<file path="src/rtl/pipeline_hazard_unit_if.sv">
// Decode-stage hazard interface: issue/operand requests in, stall/forwarding/status out.
interface pipeline_hazard_unit_if #(
  parameter int NREGS = 32,
  parameter int DEPTH = 3
);
  localparam int RW = $clog2(NREGS);
  localparam int FW = $clog2(DEPTH);
  localparam int CW = $clog2(DEPTH + 1);

  logic              advance;
  logic              flush;
  logic              issue_valid;
  logic              issue_wen;
  logic [RW-1:0]     issue_wsel;
  logic [FW-1:0]     issue_lat;
  logic              use1;
  logic              use2;
  logic [RW-1:0]     rsel1;
  logic [RW-1:0]     rsel2;
  logic              stall;
  logic [FW-1:0]     fwd1;
  logic [FW-1:0]     fwd2;
  logic [NREGS-1:0]  busy;
  logic [CW-1:0]     inflight;
  logic [31:0]       stall_cycles;
  logic [31:0]       flush_events;

  modport master (
    output advance, flush, issue_valid, issue_wen, issue_wsel, issue_lat,
           use1, use2, rsel1, rsel2,
    input  stall, fwd1, fwd2, busy, inflight, stall_cycles, flush_events
  );

  modport slave (
    input  advance, flush, issue_valid, issue_wen, issue_wsel, issue_lat,
           use1, use2, rsel1, rsel2,
    output stall, fwd1, fwd2, busy, inflight, stall_cycles, flush_events
  );
endinterface

</file>
<file path="src/rtl/pipeline_hazard_unit.sv">
// Hazard scoreboard: tracks in-flight destination registers after decode,
// selects operand forwarding sources, stalls on load-use, squashes on flush.
module pipeline_hazard_unit #(
  parameter int NREGS       = 32,
  parameter int DEPTH       = 3,
  parameter int FLUSH_DEPTH = 1
) (
  input  logic                  CLK,
  input  logic                  nRST,
  pipeline_hazard_unit_if.slave hz
);
  localparam int RW = $clog2(NREGS);
  localparam int FW = $clog2(DEPTH);
  localparam int CW = $clog2(DEPTH + 1);

  // Entry 0 is the youngest (EX), entry DEPTH-1 the oldest (WB).
  logic [DEPTH-1:0]         valid;
  logic [DEPTH-1:0][RW-1:0] wsel;
  logic [DEPTH-1:0][FW-1:0] lat;

  logic [1:0]               use_v;
  logic [1:0][RW-1:0]       rsel_v;
  logic [1:0][FW-1:0]       fwd_v;
  logic [1:0]               unres;
  logic                     stall_c;
  logic                     new_valid;
  logic [NREGS-1:0]         busy_c;
  logic [CW-1:0]            inflight_c;

  assign use_v  = {hz.use2, hz.use1};
  assign rsel_v = {hz.rsel2, hz.rsel1};

  // Per-operand lookup: youngest matching producer decides forward/stall.
  always_comb begin
    fwd_v = '0;
    unres = '0;
    for (int unsigned s = 0; s < 2; s++) begin
      logic        found;
      int unsigned pos;
      int unsigned need;
      found = 1'b0;
      pos   = 0;
      need  = 1;
      if (use_v[s] && rsel_v[s] != '0) begin
        for (int unsigned i = 0; i < DEPTH; i++) begin
          if (!found && valid[i] && wsel[i] == rsel_v[s]) begin
            found = 1'b1;
            pos   = i;
            need  = (lat[i] == '0) ? 1 : int'(lat[i]);
          end
        end
        // Producer advances one stage before the consumer reads in EX.
        if (found && (pos + 1) < DEPTH) begin
          if ((pos + 1) >= need) fwd_v[s] = FW'(pos + 1);
          else                   unres[s] = 1'b1;
        end
      end
    end
  end

  // Stall decision and admission of the decode instruction into entry 0.
  always_comb begin
    stall_c   = hz.issue_valid & ~hz.flush & (|unres);
    new_valid = hz.issue_valid & ~stall_c & ~hz.flush & hz.issue_wen &
                (hz.issue_wsel != '0);
  end

  // Busy vector and occupancy count from the registered entries.
  always_comb begin
    int unsigned cnt;
    busy_c = '0;
    cnt    = 0;
    for (int unsigned i = 0; i < DEPTH; i++) begin
      if (valid[i]) begin
        busy_c[wsel[i]] = 1'b1;
        cnt = cnt + 1;
      end
    end
    inflight_c = CW'(cnt);
  end

  assign hz.stall    = stall_c;
  assign hz.fwd1     = fwd_v[0];
  assign hz.fwd2     = fwd_v[1];
  assign hz.busy     = busy_c;
  assign hz.inflight = inflight_c;

  // Entry shift/hold with flush squashing of the youngest entries.
  always_ff @(posedge CLK) begin
    if (!nRST) begin
      valid <= '0;
      wsel  <= '0;
      lat   <= '0;
    end else if (hz.advance) begin
      for (int unsigned i = 1; i < DEPTH; i++) begin
        valid[i] <= valid[i-1] & ~(hz.flush && (i - 1) < FLUSH_DEPTH);
        wsel[i]  <= wsel[i-1];
        lat[i]   <= lat[i-1];
      end
      valid[0] <= new_valid;
      wsel[0]  <= hz.issue_wsel;
      lat[0]   <= hz.issue_lat;
    end else if (hz.flush) begin
      for (int unsigned i = 0; i < DEPTH; i++) begin
        if (i < FLUSH_DEPTH) valid[i] <= 1'b0;
      end
    end
  end

  // Saturating performance counters.
  always_ff @(posedge CLK) begin
    if (!nRST) begin
      hz.stall_cycles <= '0;
      hz.flush_events <= '0;
    end else begin
      if (stall_c && hz.advance && hz.stall_cycles != '1)
        hz.stall_cycles <= hz.stall_cycles + 32'd1;
      if (hz.flush && hz.flush_events != '1)
        hz.flush_events <= hz.flush_events + 32'd1;
    end
  end
endmodule
</file>
<file path="src/flat_wrapper.sv">
// flat-port wrapper written by rule: the top's interface ports become plain ports
module pipeline_hazard_unit_flat 
#(
  parameter int NREGS       = 32,
  parameter int DEPTH       = 3,
  parameter int FLUSH_DEPTH = 1
)
  (CLK, nRST, hz_advance, hz_flush, hz_issue_valid, hz_issue_wen, hz_issue_wsel, hz_issue_lat, hz_use1, hz_use2, hz_rsel1, hz_rsel2, hz_stall, hz_fwd1, hz_fwd2, hz_busy, hz_inflight, hz_stall_cycles, hz_flush_events);
  pipeline_hazard_unit_if #(.NREGS(NREGS), .DEPTH(DEPTH)) hz_i ();
  input  logic CLK;
  input  logic nRST;
  input wire logic [$bits(hz_i.advance)-1:0] hz_advance;
  input wire logic [$bits(hz_i.flush)-1:0] hz_flush;
  input wire logic [$bits(hz_i.issue_valid)-1:0] hz_issue_valid;
  input wire logic [$bits(hz_i.issue_wen)-1:0] hz_issue_wen;
  input wire logic [$bits(hz_i.issue_wsel)-1:0] hz_issue_wsel;
  input wire logic [$bits(hz_i.issue_lat)-1:0] hz_issue_lat;
  input wire logic [$bits(hz_i.use1)-1:0] hz_use1;
  input wire logic [$bits(hz_i.use2)-1:0] hz_use2;
  input wire logic [$bits(hz_i.rsel1)-1:0] hz_rsel1;
  input wire logic [$bits(hz_i.rsel2)-1:0] hz_rsel2;
  output wire logic [$bits(hz_i.stall)-1:0] hz_stall;
  output wire logic [$bits(hz_i.fwd1)-1:0] hz_fwd1;
  output wire logic [$bits(hz_i.fwd2)-1:0] hz_fwd2;
  output wire logic [$bits(hz_i.busy)-1:0] hz_busy;
  output wire logic [$bits(hz_i.inflight)-1:0] hz_inflight;
  output wire logic [$bits(hz_i.stall_cycles)-1:0] hz_stall_cycles;
  output wire logic [$bits(hz_i.flush_events)-1:0] hz_flush_events;
  assign hz_i.advance = hz_advance;
  assign hz_i.flush = hz_flush;
  assign hz_i.issue_valid = hz_issue_valid;
  assign hz_i.issue_wen = hz_issue_wen;
  assign hz_i.issue_wsel = hz_issue_wsel;
  assign hz_i.issue_lat = hz_issue_lat;
  assign hz_i.use1 = hz_use1;
  assign hz_i.use2 = hz_use2;
  assign hz_i.rsel1 = hz_rsel1;
  assign hz_i.rsel2 = hz_rsel2;
  assign hz_stall = hz_i.stall;
  assign hz_fwd1 = hz_i.fwd1;
  assign hz_fwd2 = hz_i.fwd2;
  assign hz_busy = hz_i.busy;
  assign hz_inflight = hz_i.inflight;
  assign hz_stall_cycles = hz_i.stall_cycles;
  assign hz_flush_events = hz_i.flush_events;
  pipeline_hazard_unit #(.NREGS(NREGS), .DEPTH(DEPTH), .FLUSH_DEPTH(FLUSH_DEPTH)) u_core (.CLK(CLK), .nRST(nRST), .hz(hz_i));
endmodule
</file>
<file path="config.mk">
export PLATFORM = asap7
export DESIGN_NAME = pipeline_hazard_unit_flat
export DESIGN_NICKNAME = d
export VERILOG_FILES = /design/src/rtl/pipeline_hazard_unit_if.sv /design/src/rtl/pipeline_hazard_unit.sv /design/src/flat_wrapper.sv
export SDC_FILE = /design/constraint.sdc
export NUM_CORES = 1
export LEC_CHECK = 0
export ABC_AREA = 1
export BUFFER_PORTS_ARGS = -buffer_cell BUFx2_ASAP7_75t_R
export CAP_MARGIN = 20
export CORE_MARGIN = 1
export CORE_UTILIZATION = 40
export CORNER = TC
export CTS_CLUSTER_DIAMETER = 15
export CTS_CLUSTER_SIZE = 10
export DETAILED_ROUTE_END_ITERATION = 16
export SYNTH_ARGS = -nofsm -noshare
export SYNTH_HDL_FRONTEND = slang
export SYNTH_SLANG_ARGS = --single-unit
export TNS_END_PERCENT = 50
</file>
<file path="constraint.sdc">
# times in ps, capacitances in fF
create_clock -name CLK -period 675 [get_ports CLK]
set_input_delay 67.5 -clock CLK [delete_from_list [all_inputs] [get_ports CLK]]
set_output_delay 67.5 -clock CLK [all_outputs]
set_load 0.5 [all_outputs]
</file>
### After elaboration in Yosys (flattened, before gate mapping)

Index checks and enable logic that the tools add are counted.

| word-level totals | value |
|---|---|
| bits in registers | 88 |
| input bits | 25 |
| output and inout port bits | 103 |
| word-level logic and storage cells | 132 |

| operators by class | value |
|---|---|
| add/subtract/negate cells | 6 |
| $lt $le $gt $ge | 10 |
| eq/ne operators | 8 |
| mux-type cells | 55 |
| bitwise gates (word level) | 11 |
| reductions and logical operators | 32 |

Operator list:

| cell | number |
|---|---|
| 32-bit two-way mux | 13 |
| 32-bit by 1-bit adder with 32-bit output (second input constant) | 4 |
| 32-bit >= comparator | 2 |
| 32-bit by 2-bit < comparator with 1-bit output (second input constant) | 2 |
| 32-bit != test (second input constant) | 2 |
| 32-bit bitwise OR | 2 |
| 5-bit == test | 6 |
| 1-bit two-way mux | 26 |
| 2-bit two-way mux | 13 |
| 1-bit logical AND | 20 |
| 5-bit by 6-bit < comparator with 1-bit output (second input constant) | 3 |
| 1-bit demux with 5-bit select | 3 |
| 5-bit by 1-bit >= comparator with 1-bit output (second input constant) | 3 |
| 5-bit nonzero test | 3 |
| 1-bit AND | 7 |
| 2-bit logical NOT | 3 |
| 1-bit logical NOT | 4 |
| 1-bit by 1-bit adder with 2-bit output (second input constant) | 1 |
| 2-bit by 1-bit adder with 2-bit output (second input constant) | 1 |
| 1-bit inverter | 2 |
| 2-bit nonzero test | 1 |
| 2-bit OR reduction | 1 |

### Depth between registers and ports, before layout

Gate-level depths: netlist (run 1).

| depth | value |
|---|---|
| depth in word-level cells | 27 |
| mapped depth | 14 |

### Least setup slack after synthesis (run 1)

No wires, ideal clock.

| timing | value |
|---|---|
| kind | reg2reg |
| start | reg, netlist name u_core.hz.flush_events[0] |
| end | reg, netlist name u_core.hz.flush_events[23] |
| library setup time | 18.7 ps |
| arrival | 339.4 ps |
| data required time | 656.3 ps |
| path slack | 316.8 ps |
| stages on the path, launching flop included | 12 |
| clock period less this slack | 358.2 ps |
| cell sequence | DFFHQNx1 -> NOR2x2 -> NAND2x2 -> OR3x2 -> NOR2x2 -> AND3x4 -> NAND2x2 -> NOR2x2 -> AOI21x1 -> BUFx6f -> AO21x2 -> NOR2x2 |

| on the way | value |
|---|---|
| longest elaborated chain between the ends | 2 |
| elaborated cells on any way between the ends | 3 |

Ends and longest elaborated chain:

| element |
|---|
| branches (longest 2 deep; another with 32-bit by 1-bit adder with 32-bit output) |

Several ways; the timed one is not identified.
A chain may end at the register's enable or synchronous reset.

### Worst setup path after layout (run 1)

| timing | value |
|---|---|
| start | reg, netlist name u_core.hz.flush_events[0] |
| end | reg, netlist name u_core.hz.flush_events[21] |

| on the way | value |
|---|---|
| longest elaborated chain between the ends | 2 |
| elaborated cells on any way between the ends | 3 |

Ends and longest elaborated chain:

| element |
|---|
| branches (longest 2 deep; another with 32-bit by 1-bit adder with 32-bit output) |

Several ways; the timed one is not identified.

==> metrics, run 1 <==
status completed; endpoints failing setup 0; max-slew violations 0; Final Skew 5.46 ps; predominant post-synthesis flop cell DFFHQNx1; cts repair resizes 0; Tot GR Track Use just over 8%; PwrDens between 2000 and 3000 mW/mm^2; antenna-violating nets left 0; Setup crit end kind register; P_leak 95.8 nW; Max Cap Viol 0; Die W 17.3 microns; M2 Wirelength around 900 microns; clock power share about a third; synthesized area per cell between 0.1 and 0.15 sq um; Mapped Cells between 800 and 900; CTS tree done; pin count of the biggest net entering global routing 37; Least-Margin Pin Slew around 200 ps; area share of and/or/nand/nor cells after synthesis 32.2%; DIE AREA 300 sq um; CP Max Fanout 11; routed wire length ~2000 microns; starting density of the core slightly above 40%; Post-DP HPWL 1530 microns; gr ovfl total 0; Tmin final about 450 ps; cts bufs inserted 9; post-synthesis sequential area ratio 26.7%; main combinational cell family by area after synthesis simple AND/OR/NAND/NOR gates; M3 wire length 940 microns; fin crit share 66.3%; router iterations before antenna repair 4; Startpoint Class register; Post CTS Setup Buffer Count 0; worst skew pair latency approximately 67 ps; Flop pwr share 51.8%; Worst Path Required 726 ps; synthesized area ~94 sq um; per-cell routed wire length 1.97 microns; unrepaired setup endpoints after global routing false; internal power approximately 220 uW; filler-free cell count of the finished design slightly above 1k; setup TNS 0 ps; 1st-iter DRT viols around 140; CORE AREA 231 sq um; sw frac between 20% and 30%; clock slew at reported path FFs approximately 28 ps; vias in the first global route 6404; Sink Count 86; Std-Cell Rows 56; post-synthesis adder-cell area fraction less than 1%; ANT cells 0; # nets final ~940; relative slew slack 37.6%; Post-route DRC 0; Die Y 17.3 microns; Worst Path Arrival between 400 and 500 ps; f_max 2.23 GHz; total power 304 uW; final hold violations 0; Yosys warning total 1; flops & latches, synth 86; Mapped Nets 827; CTS Buffer Depth 2; Psw 86.1 uW; post-synthesis async set-or-reset flop share 0%; XOR/XNOR Fraction of Synth Area approximately 7%; CP Class reg2reg; DR vias 6973; cts hold-fix bufs 0; compound-cell area share of the yosys netlist 25.3%; clk root buf BUFx4; area grow syn2layout 13.1%; H-tree Lvls 3; Hold WC Path Type in2reg; Unique masters post-synth 42; first-pass GRT wire length 3190 microns; Layout fillers 1238; fraction of layout cells with a size suffix above 1 29.8%; Vias/cell 6.75; Port Buffers between 100 and 150; routed wl M4 around 130 microns; Boundary Pins between 100 and 150; Placed Cells incl. Taps 1017; combinational power share 14.9%; worst vdd ir 0.00119 V; Placer Congestion between 0.5 and 0.6
[placed cells by master (no fill, tap or decap), types with 2 or more instances in the layout]
| master | instances |
|---|---|
| NOR2x2 | 6 |
| AND3x1 | 60 |
| NAND2x1 | 100 |
| OA21x2 | 35 |
| XOR2x2 | 37 |
| OR4x1 | 2 |
| DFFHQNx1 | 86 |
| AO21x2 | 2 |
| NAND3x2 | 2 |
| BUFx3 | 4 |
| NOR2x1 | 77 |
| OR3x1 | 8 |
| NOR3x2 | 2 |
| BUFx4 | 9 |
| AO22x1 | 30 |
| OA211x2 | 2 |
| BUFx2 | 128 |
| OAI22x1 | 2 |
| AO21x1 | 44 |
| NOR3x1 | 8 |
| AND4x1 | 6 |
| AOI21x1 | 73 |
| OAI21x1 | 23 |
| NAND2x2 | 4 |
| NAND3x1 | 10 |
| AND2x2 | 16 |
| AO221x1 | 2 |
| INVx3 | 4 |
| OR2x2 | 3 |
| INVx2 | 6 |
| INVx1 | 113 |
| XNOR2x2 | 4 |
[per-stage QoR]
| stage | instance area, sq um | hold slack, ps | util, % | setup WS, ps |
|---|---|---|---|---|
| 2_1_floorplan | 93.8 | 51.3 | - | 317 |
| 3_3_place_gp | 104 | 52.9 | 45.0 | 230 |
| 3_5_place_dp | 104 | 52.9 | 45.1 | 231 |
| 4_1_cts | 106 | 23.4 | 45.9 | 230 |
| 5_1_grt | 106 | 20.9 | 45.9 | 206 |
| 6_report | 106 | 26.1 | 45.9 | 227 |
[kinds of logic (layout without fill, tap and decap cells)]
| family | after synthesis | after routing |
|---|---|---|
| XOR/XNOR | 41 | 41 |
| adder cells (fa/ha/maj) | 1 | 1 |
| buffers and inverters | 150 | 269 |
| AO/OA/AOI/OAI | 214 | 214 |
| AND/OR/NAND/NOR | 310 | 310 |
| flip-flops | 86 | 86 |
[cell usage after synthesis (all sizes together), types with 2 or more instances]
master	number	share of area (%)
AND4	7	0.78
OR2	3	0.28
XOR2	37	6.3
OR3	9	0.85
NOR2	83	8.1
AO221	2	0.31
NAND3	12	2.3
OAI21	23	2.9
BUF	29	2.8
DFFHQN	86	27
OA21	35	3.8
INV	121	5.8
XNOR2	4	0.68
OR4	3	0.34
NOR3	10	2.0
OAI22	2	0.31
AND2	16	1.5
OA211	2	0.25
AO21	46	4.3
AOI21	73	9.1
AND3	61	5.8
AO22	30	4.2
NAND2	104	9.9
[power by group through the flow]
stage,logic (mW),clock network [mW],registers (mW)
finish,0.0452,0.101,0.158
global route,0.0476,0.109,0.158
CTS,0.0454,0.104,0.158
detailed placement,0.0453,0,0.164
global placement,0.0450,0,0.164
floorplan,0.0389,0,0.162
[registers in the layout, indices dropped and copies added, names as in the netlist]
signal and count:
u_core.hz.flush_events 32, u_core.hz.stall_cycles 32, u_core.wsel 15, u_core.lat 4, u_core.valid 3
[cell type report]
type | count | area [sq um] | area share (%)
clock buffer | 12 | 1.55 | 1.46
clock inverter | 4 | 0.321 | 0.302
inverter | 121 | 5.45 | 5.14
tap | 112 | 3.27 | 3.08
timing repair buffer | 132 | 9.75 | 9.20
sequential | 86 | 25.1 | 23.6
multi-input combinational | 566 | 60.7 | 57.2
[final timing paths]
kind / slack [ps] / end / from / cells after the start
hold reg to reg: 52 / u_core.lat[3] / u_core.lat[3] / 1
hold / removal: 26 / u_core.wsel[3] / hz_issue_wsel[3] / 2
setup / recovery: 227 / u_core.hz.flush_events[21] / u_core.hz.flush_events[0] / 13
setup reg to reg: 227 / u_core.hz.flush_events[21] / u_core.hz.flush_events[0] / 13
[per-layer routing]
metal / track usage [%] / share of wire [%]
M7: 0 / 0
M2: 20.3 / 44
M3: 15.5 / 46
M4: 1.83 / 6.5
M6: 0 / 0
M5: 2.08 / 2.9
[critical path, stage by stage, from the launching register on]
cell and delay (ps):
DFFHQNx1 74, NOR2x2 22, NAND2x2 13, OR3x2 40, NOR2x2 24, AND3x4 39, NAND2x2 15, NOR2x2 21
AOI21x1 40, BUFx6f 40, BUFx3 35, INVx3 31, NAND2x1 16, AOI21x1 13
No activity file was read; power rests on OpenSTA's default activity.
==> run 2, diff against run 1 <==
- clock period: 675 -> 381 ps (I/O delays scaled with it)
==> metrics, run 2 (synthesized netlist as in run 1, its figures left out) <==
vias in the first global route 6561 (+2.5%); max-slew violations 0 (unchanged); Slowest-stage cell, CP DFFHQNx1; first-pass GRT wire length 3250 microns (+1.8%); CTS tree done; Final WS setup 15.7 ps (-212 ps); Least-Margin Pin Slew 209 ps (+8.90 ps); Vias/cell 6.70 (-0.76%); PwrDens 5350 mW/mm^2 (+86%); cts bufs inserted 9 (unchanged); Max Cap Viol 0 (unchanged); DR vias 7181 (+3.0%); CP Max Fanout 18 (+7); worst vdd ir 0.00206 V (+73%); Startpoint Class register; Placer Congestion 0.560 (+0.61%); router iterations before antenna repair 4 (unchanged); relative slew slack 34.8% (-2.8 points); M2 Use GR 20.6% (+0.31 points); Post-DP HPWL 1570 microns (+2.6%); total power 590 uW (+94%); pin count of the biggest net entering global routing 37 (unchanged); combinational power share 14.9% (about the same); Setup crit end kind register; CORE AREA 231 sq um (unchanged); Port Buffers 127 (unchanged); endpoints failing setup 0 (unchanged); Layout fillers 1300 (+5.0%); ANT cells 0 (unchanged); Tmin final 365 ps (-82.5 ps); setup TNS 0 ps (unchanged); Die Y 17.3 microns (unchanged); grt M3 use 15.7% (+0.16 points); multi-input gate area in the final layout 60.7 sq um (unchanged); routed wire length 2060 microns (+1.3%); area grow syn2layout 17.5%; Design Area, Final 110 sq um (+3.9%); Boundary Pins 128 (unchanged); Sink Count 86 (unchanged); fin crit share 95.9% (+30 points); clock power share 38.0% (+4.7 points); biggest regs u_core.hz.flush_events: 32 flops, u_core.hz.stall_cycles: 32 flops, u_core.wsel: 15 flops; Hold WC Path Type in2reg; antenna-violating nets left 0 (unchanged); CTS Buffer Depth 2 (unchanged); Post-route DRC 0 (unchanged); Post-Place Cell Area 106 sq um (+1.4%); area taken by flip-flops and latches 25.1 sq um (+0.17%); Flop pwr share 47.1% (-4.7 points); Worst Path Required 442 ps (-284 ps); internal power 436 uW (+100%); # nets final 980 (+4.1%); GR peak layer M2; worst path cell trace NOR2x2, NAND2x2, NOR3x2, NAND3x2, NOR3x2, NAND3x2, INVx2, NAND2x1, NAND2x2, BUFx6f, OAI21x1, NOR2x1; Placed Cells incl. Taps 1032 (+1.5%); Final Skew 5.44 ps (-0.0185 ps); Critical Path Max Stage Delay 73 ps (about the same); per-cell routed wire length 1.92 microns (-2.4%); Psw 153 uW (+78%); starting density of the core 40.6% (unchanged); sw frac 26.0% (-2.3 points); GRT M4 Usage 2.00% (+0.17 points); P_leak 103 nW (+8.0%); filler-free cell count of the finished design 1072 (+3.8%); gr ovfl total 0 (unchanged); worst skew pair latency 66 ps (about the same); f_max 2.74 GHz (+23%); unrepaired setup endpoints after global routing true; Worst Path Arrival 426 ps (-73 ps); fraction of layout cells with a size suffix above 1 32.9% (+3.2 points); most frequent cells in the layout BUFx2, INVx1, NAND2x1; status completed; commonest non-fill, non-tap cell in the layout BUFx2; Tot GR Track Use 8.23% (+0.10 points); Die W 17.3 microns (unchanged); Std-Cell Rows 56 (unchanged); H-tree Lvls 3 (unchanged); clock slew at reported path FFs 29 ps (about the same); DIE AREA 300 sq um (unchanged); final hold violations 0 (unchanged); Place WS 8.74 ps (-222 ps); CP Class reg2reg; clk root buf BUFx4; 1st-iter DRT viols 148 (+7.2%)
-- run 2: routing by layer --
| layer | up-vias | part of all wire, % | wire length, microns |
|---|---|---|---|
| M3 | 351 | 46 | 946 |
| M1 | 2933 | - | - |
| M6 | 0 | 0 | 0 |
| M5 | 0 | 2.8 | 58 |
| M2 | 3823 | 44 | 904 |
| M4 | 74 | 7.3 | 151 |
| M7 | - | 0 | 0 |
-- run 2: final cells by class --
cell class / count / area share [%]
clock buffers: 15 / 2.17
flip-flops and latches: 86 / 22.8
well taps: 112 / 2.96
clock inverters: 1 / 0.106
multi-input cells: 566 / 55.0
inverters: 121 / 4.95
repair buffers: 171 / 12.0
-- run 2: through the flow --
step                utilization (%)  hold slack [ps]
detailed placement             45.7             52.8
CTS                            47.1             1.50
global route                   47.7             5.69
floorplan                         -             48.8
global placement               45.7             52.9
finish                         47.7             9.27
-- run 2: worst paths after layout --
| path | cells past startpoint | startpoint | slack, ps | endpoint |
|---|---|---|---|---|
| max | 12 | u_core.hz.stall_cycles[0] | 16 | u_core.hz.stall_cycles[11] |
| min | 4 | hz_issue_wen | 9 | u_core.valid[0] |
| max reg2reg | 12 | u_core.hz.stall_cycles[0] | 16 | u_core.hz.stall_cycles[11] |
| min reg2reg | 1 | u_core.lat[3] | 52 | u_core.lat[3] |
-- run 2: repair_timing --
item / 4_1_cts / 5_1_grt
cloned: 0 / 0
resized for setup: 1 / 4
setup buffers: 2 / 15
setup endpoints to repair: 1 / 32
hold buffers: 6 / 1
pin swaps: 0 / 13
hold endpoints to repair: 6 / 1
-- run 2: worst max-delay path, delay by kind of cell, from the launching register on --
kind | cells | cell delay [ps]
flip-flops | 1 | 73
buffers and inverters | 2 | 43
AND/OR/NAND/NOR | 9 | 216
AO/OA/AOI/OAI | 1 | 19
-- run 2: power by group through the flow --
stage	clock, mW	sequential [mW]	combinational [mW]
floorplan	0	0.287	0.0689
global placement	0	0.290	0.0846
detailed placement	0	0.290	0.0846
CTS	0.227	0.278	0.0867
global route	0.235	0.278	0.0922
finish	0.224	0.278	0.0879
==> run 3, diff against run 2 <==
- GPL_TIMING_DRIVEN: default -> 0
==> metrics, run 3 (synthesized netlist as in run 1, its figures left out) <==
fraction of layout cells with a size suffix above 1 34.0% (+1.1 points); Startpoint Class register; Tot GR Track Use 8.60% (+0.37 points); per-cell routed wire length 2.01 microns (+4.6%); Post-DP HPWL 1650 microns (+4.7%); max-slew violations 0 (unchanged); Worst Path Required 343 ps (-99 ps); reg2reg start u_core.wsel[3]; M2 Wirelength 964 microns (+6.6%); Placed Cells incl. Taps 1039 (+0.68%); clock slew at reported path FFs 26 ps (-2 ps); Place WS -14.1 ps (-22.9 ps); biggest regs u_core.hz.flush_events: 32 flops, u_core.hz.stall_cycles: 32 flops, u_core.wsel: 15 flops; ANT cells 0 (unchanged); CTS Buffer Depth 2 (unchanged); vias in the first global route 6644 (+1.3%); routed wl M4 150 microns (-0.66%); cts bufs inserted 9 (unchanged); M3 wire length 998 microns (+5.5%); first-pass GRT wire length 3340 microns (+3.0%); worst vdd ir 0.00182 V (-12%); Tmin final 367 ps (+2.00 ps); Fin Hold WS 8.14 ps (-1.13 ps); Std-Cell Rows 56 (unchanged); # nets final 993 (+1.3%); Layout Utilization 48.0% (+0.33 points); routed wire length 2180 microns (+5.9%); PwrDens 4790 mW/mm^2 (-10%); starting density of the core 40.6% (unchanged); Worst Path Arrival 329 ps (-97 ps); DR vias 7324 (+2.0%); gr ovfl total 0 (unchanged); final hold violations 0 (unchanged); Max Cap Viol 0 (unchanged); clk root buf BUFx4; Die W 17.3 microns (unchanged); Reg2Reg Depth 13 (+1); worst skew pair latency 67 ps (about the same); Post-Place Cell Area 106 sq um (+0.54%); H-tree Lvls 3 (unchanged); antenna-violating nets left 0 (unchanged); setup TNS 0 ps (unchanged); Hold Crit Start hz_issue_wen; area grow syn2layout 18.3%; filler-free cell count of the finished design 1085 (+1.2%); relative slew slack 71.4% (+37 points); P_leak 104 nW (+0.76%); Sink Count 86 (unchanged); pin count of the biggest net entering global routing 15 (-59%); Hold WC Path Type in2reg; Least-Margin Pin Slew 91.7 ps (-117 ps); WHS Path Cells 4 (unchanged); Setup crit end kind output port; DIE AREA 300 sq um (unchanged); router iterations before antenna repair 4 (unchanged); Vias/cell 6.75 (+0.77%); 1st-iter DRT viols 77 (-48%); CP Max Fanout 7 (-11); CTS tree done; Die Y 17.3 microns (unchanged); Boundary Pins 128 (unchanged); Top Layer Used M5; Design Area, Final 111 sq um (+0.69%); status completed; reg2reg end u_core.hz.stall_cycles[4]; worst hold endpoint u_core.valid[0]; Port Buffers 125 (-1.6%); CP Class reg2out; commonest non-fill, non-tap cell in the layout BUFx2; Placer Congestion 0.557 (-0.52%); r2r setup slk 17 ps (about the same); endpoints failing setup 0 (unchanged); unrepaired setup endpoints after global routing true; total power 532 uW (-9.8%); most frequent cells in the layout BUFx2, INVx1, NAND2x1; f_max 2.72 GHz (-0.55%); Final WS setup 13.7 ps (-2.00 ps); Post-route DRC 0 (unchanged); fin crit share 96.4% (+0.53 points); Final Skew 5.33 ps (-0.110 ps); CORE AREA 231 sq um (unchanged)
run 3: cell types whose count changed in the layout (fill, tap and decap cells not counted), sizes merged:
cell and change:
AOI21 +1, BUF +8, INV +4
run 3: cell type report:
| type | instances | area, sq um |
|---|---|---|
| Clock buffer | 11 | 1.20 |
| Timing Repair Buffer | 154 | 11.8 |
| Inverter | 121 | 5.48 |
| Sequential cell | 86 | 25.1 |
| Multi-Input combinational cell | 567 | 60.9 |
| Buffer | 29 | 2.87 |
| Clock inverter | 5 | 0.394 |
| Tap cell | 112 | 3.27 |
| Fill cell | 1284 | 120 |
run 3: what timing repair did:
action / CTS / global route
hold buffers: 6 / 1
endpoints found under the hold margin: 6 / 1
setup buffers: 5 / 15
pin swaps: 0 / 6
endpoints found under the setup margin: 41 / 44
resized for setup: 4 / 13
cloned: 0 / 3
run 3: power breakdown:
part / switching [mW] / leakage (nW) / internal [mW]
clock network: 0.0989 / 1.88 / 0.0622
registers: 0.00502 / 19.1 / 0.271
logic: 0.0524 / 83.3 / 0.0424
run 3: critical path, stage by stage (launching register included):
cell and delay (ps):
DFFHQNx1 56, BUFx6f 24, BUFx6f 20, XOR2x2 27, NAND3x1 19, NOR2x1 21
OAI21x1 20, OAI21x1 20, NAND2x1 22, INVx1 14, BUFx3 19
run 3: worst max path at each step:
stage	startpoint	endpoint	slack, ps	cells past startpoint
floorplan	u_core.hz.flush_events[0]	u_core.hz.flush_events[23]	23	11
global placement	u_core.hz.flush_events[0]	u_core.hz.flush_events[25]	-15	11
detailed placement	u_core.hz.flush_events[0]	u_core.hz.flush_events[23]	-14	11
CTS	u_core.wsel[4]	hz_stall	-1	11
global route	u_core.wsel[4]	hz_stall	-5	11
finish	u_core.wsel[4]	hz_stall	14	10
run 3: per-layer routing:
metal | vias up | track usage (%)
M4 | 77 | 1.82
M5 | 0 | 2.35
M3 | 363 | 16.4
M2 | 3922 | 21.4
M1 | 2962 | -
M7 | - | 0
M6 | 0 | 0
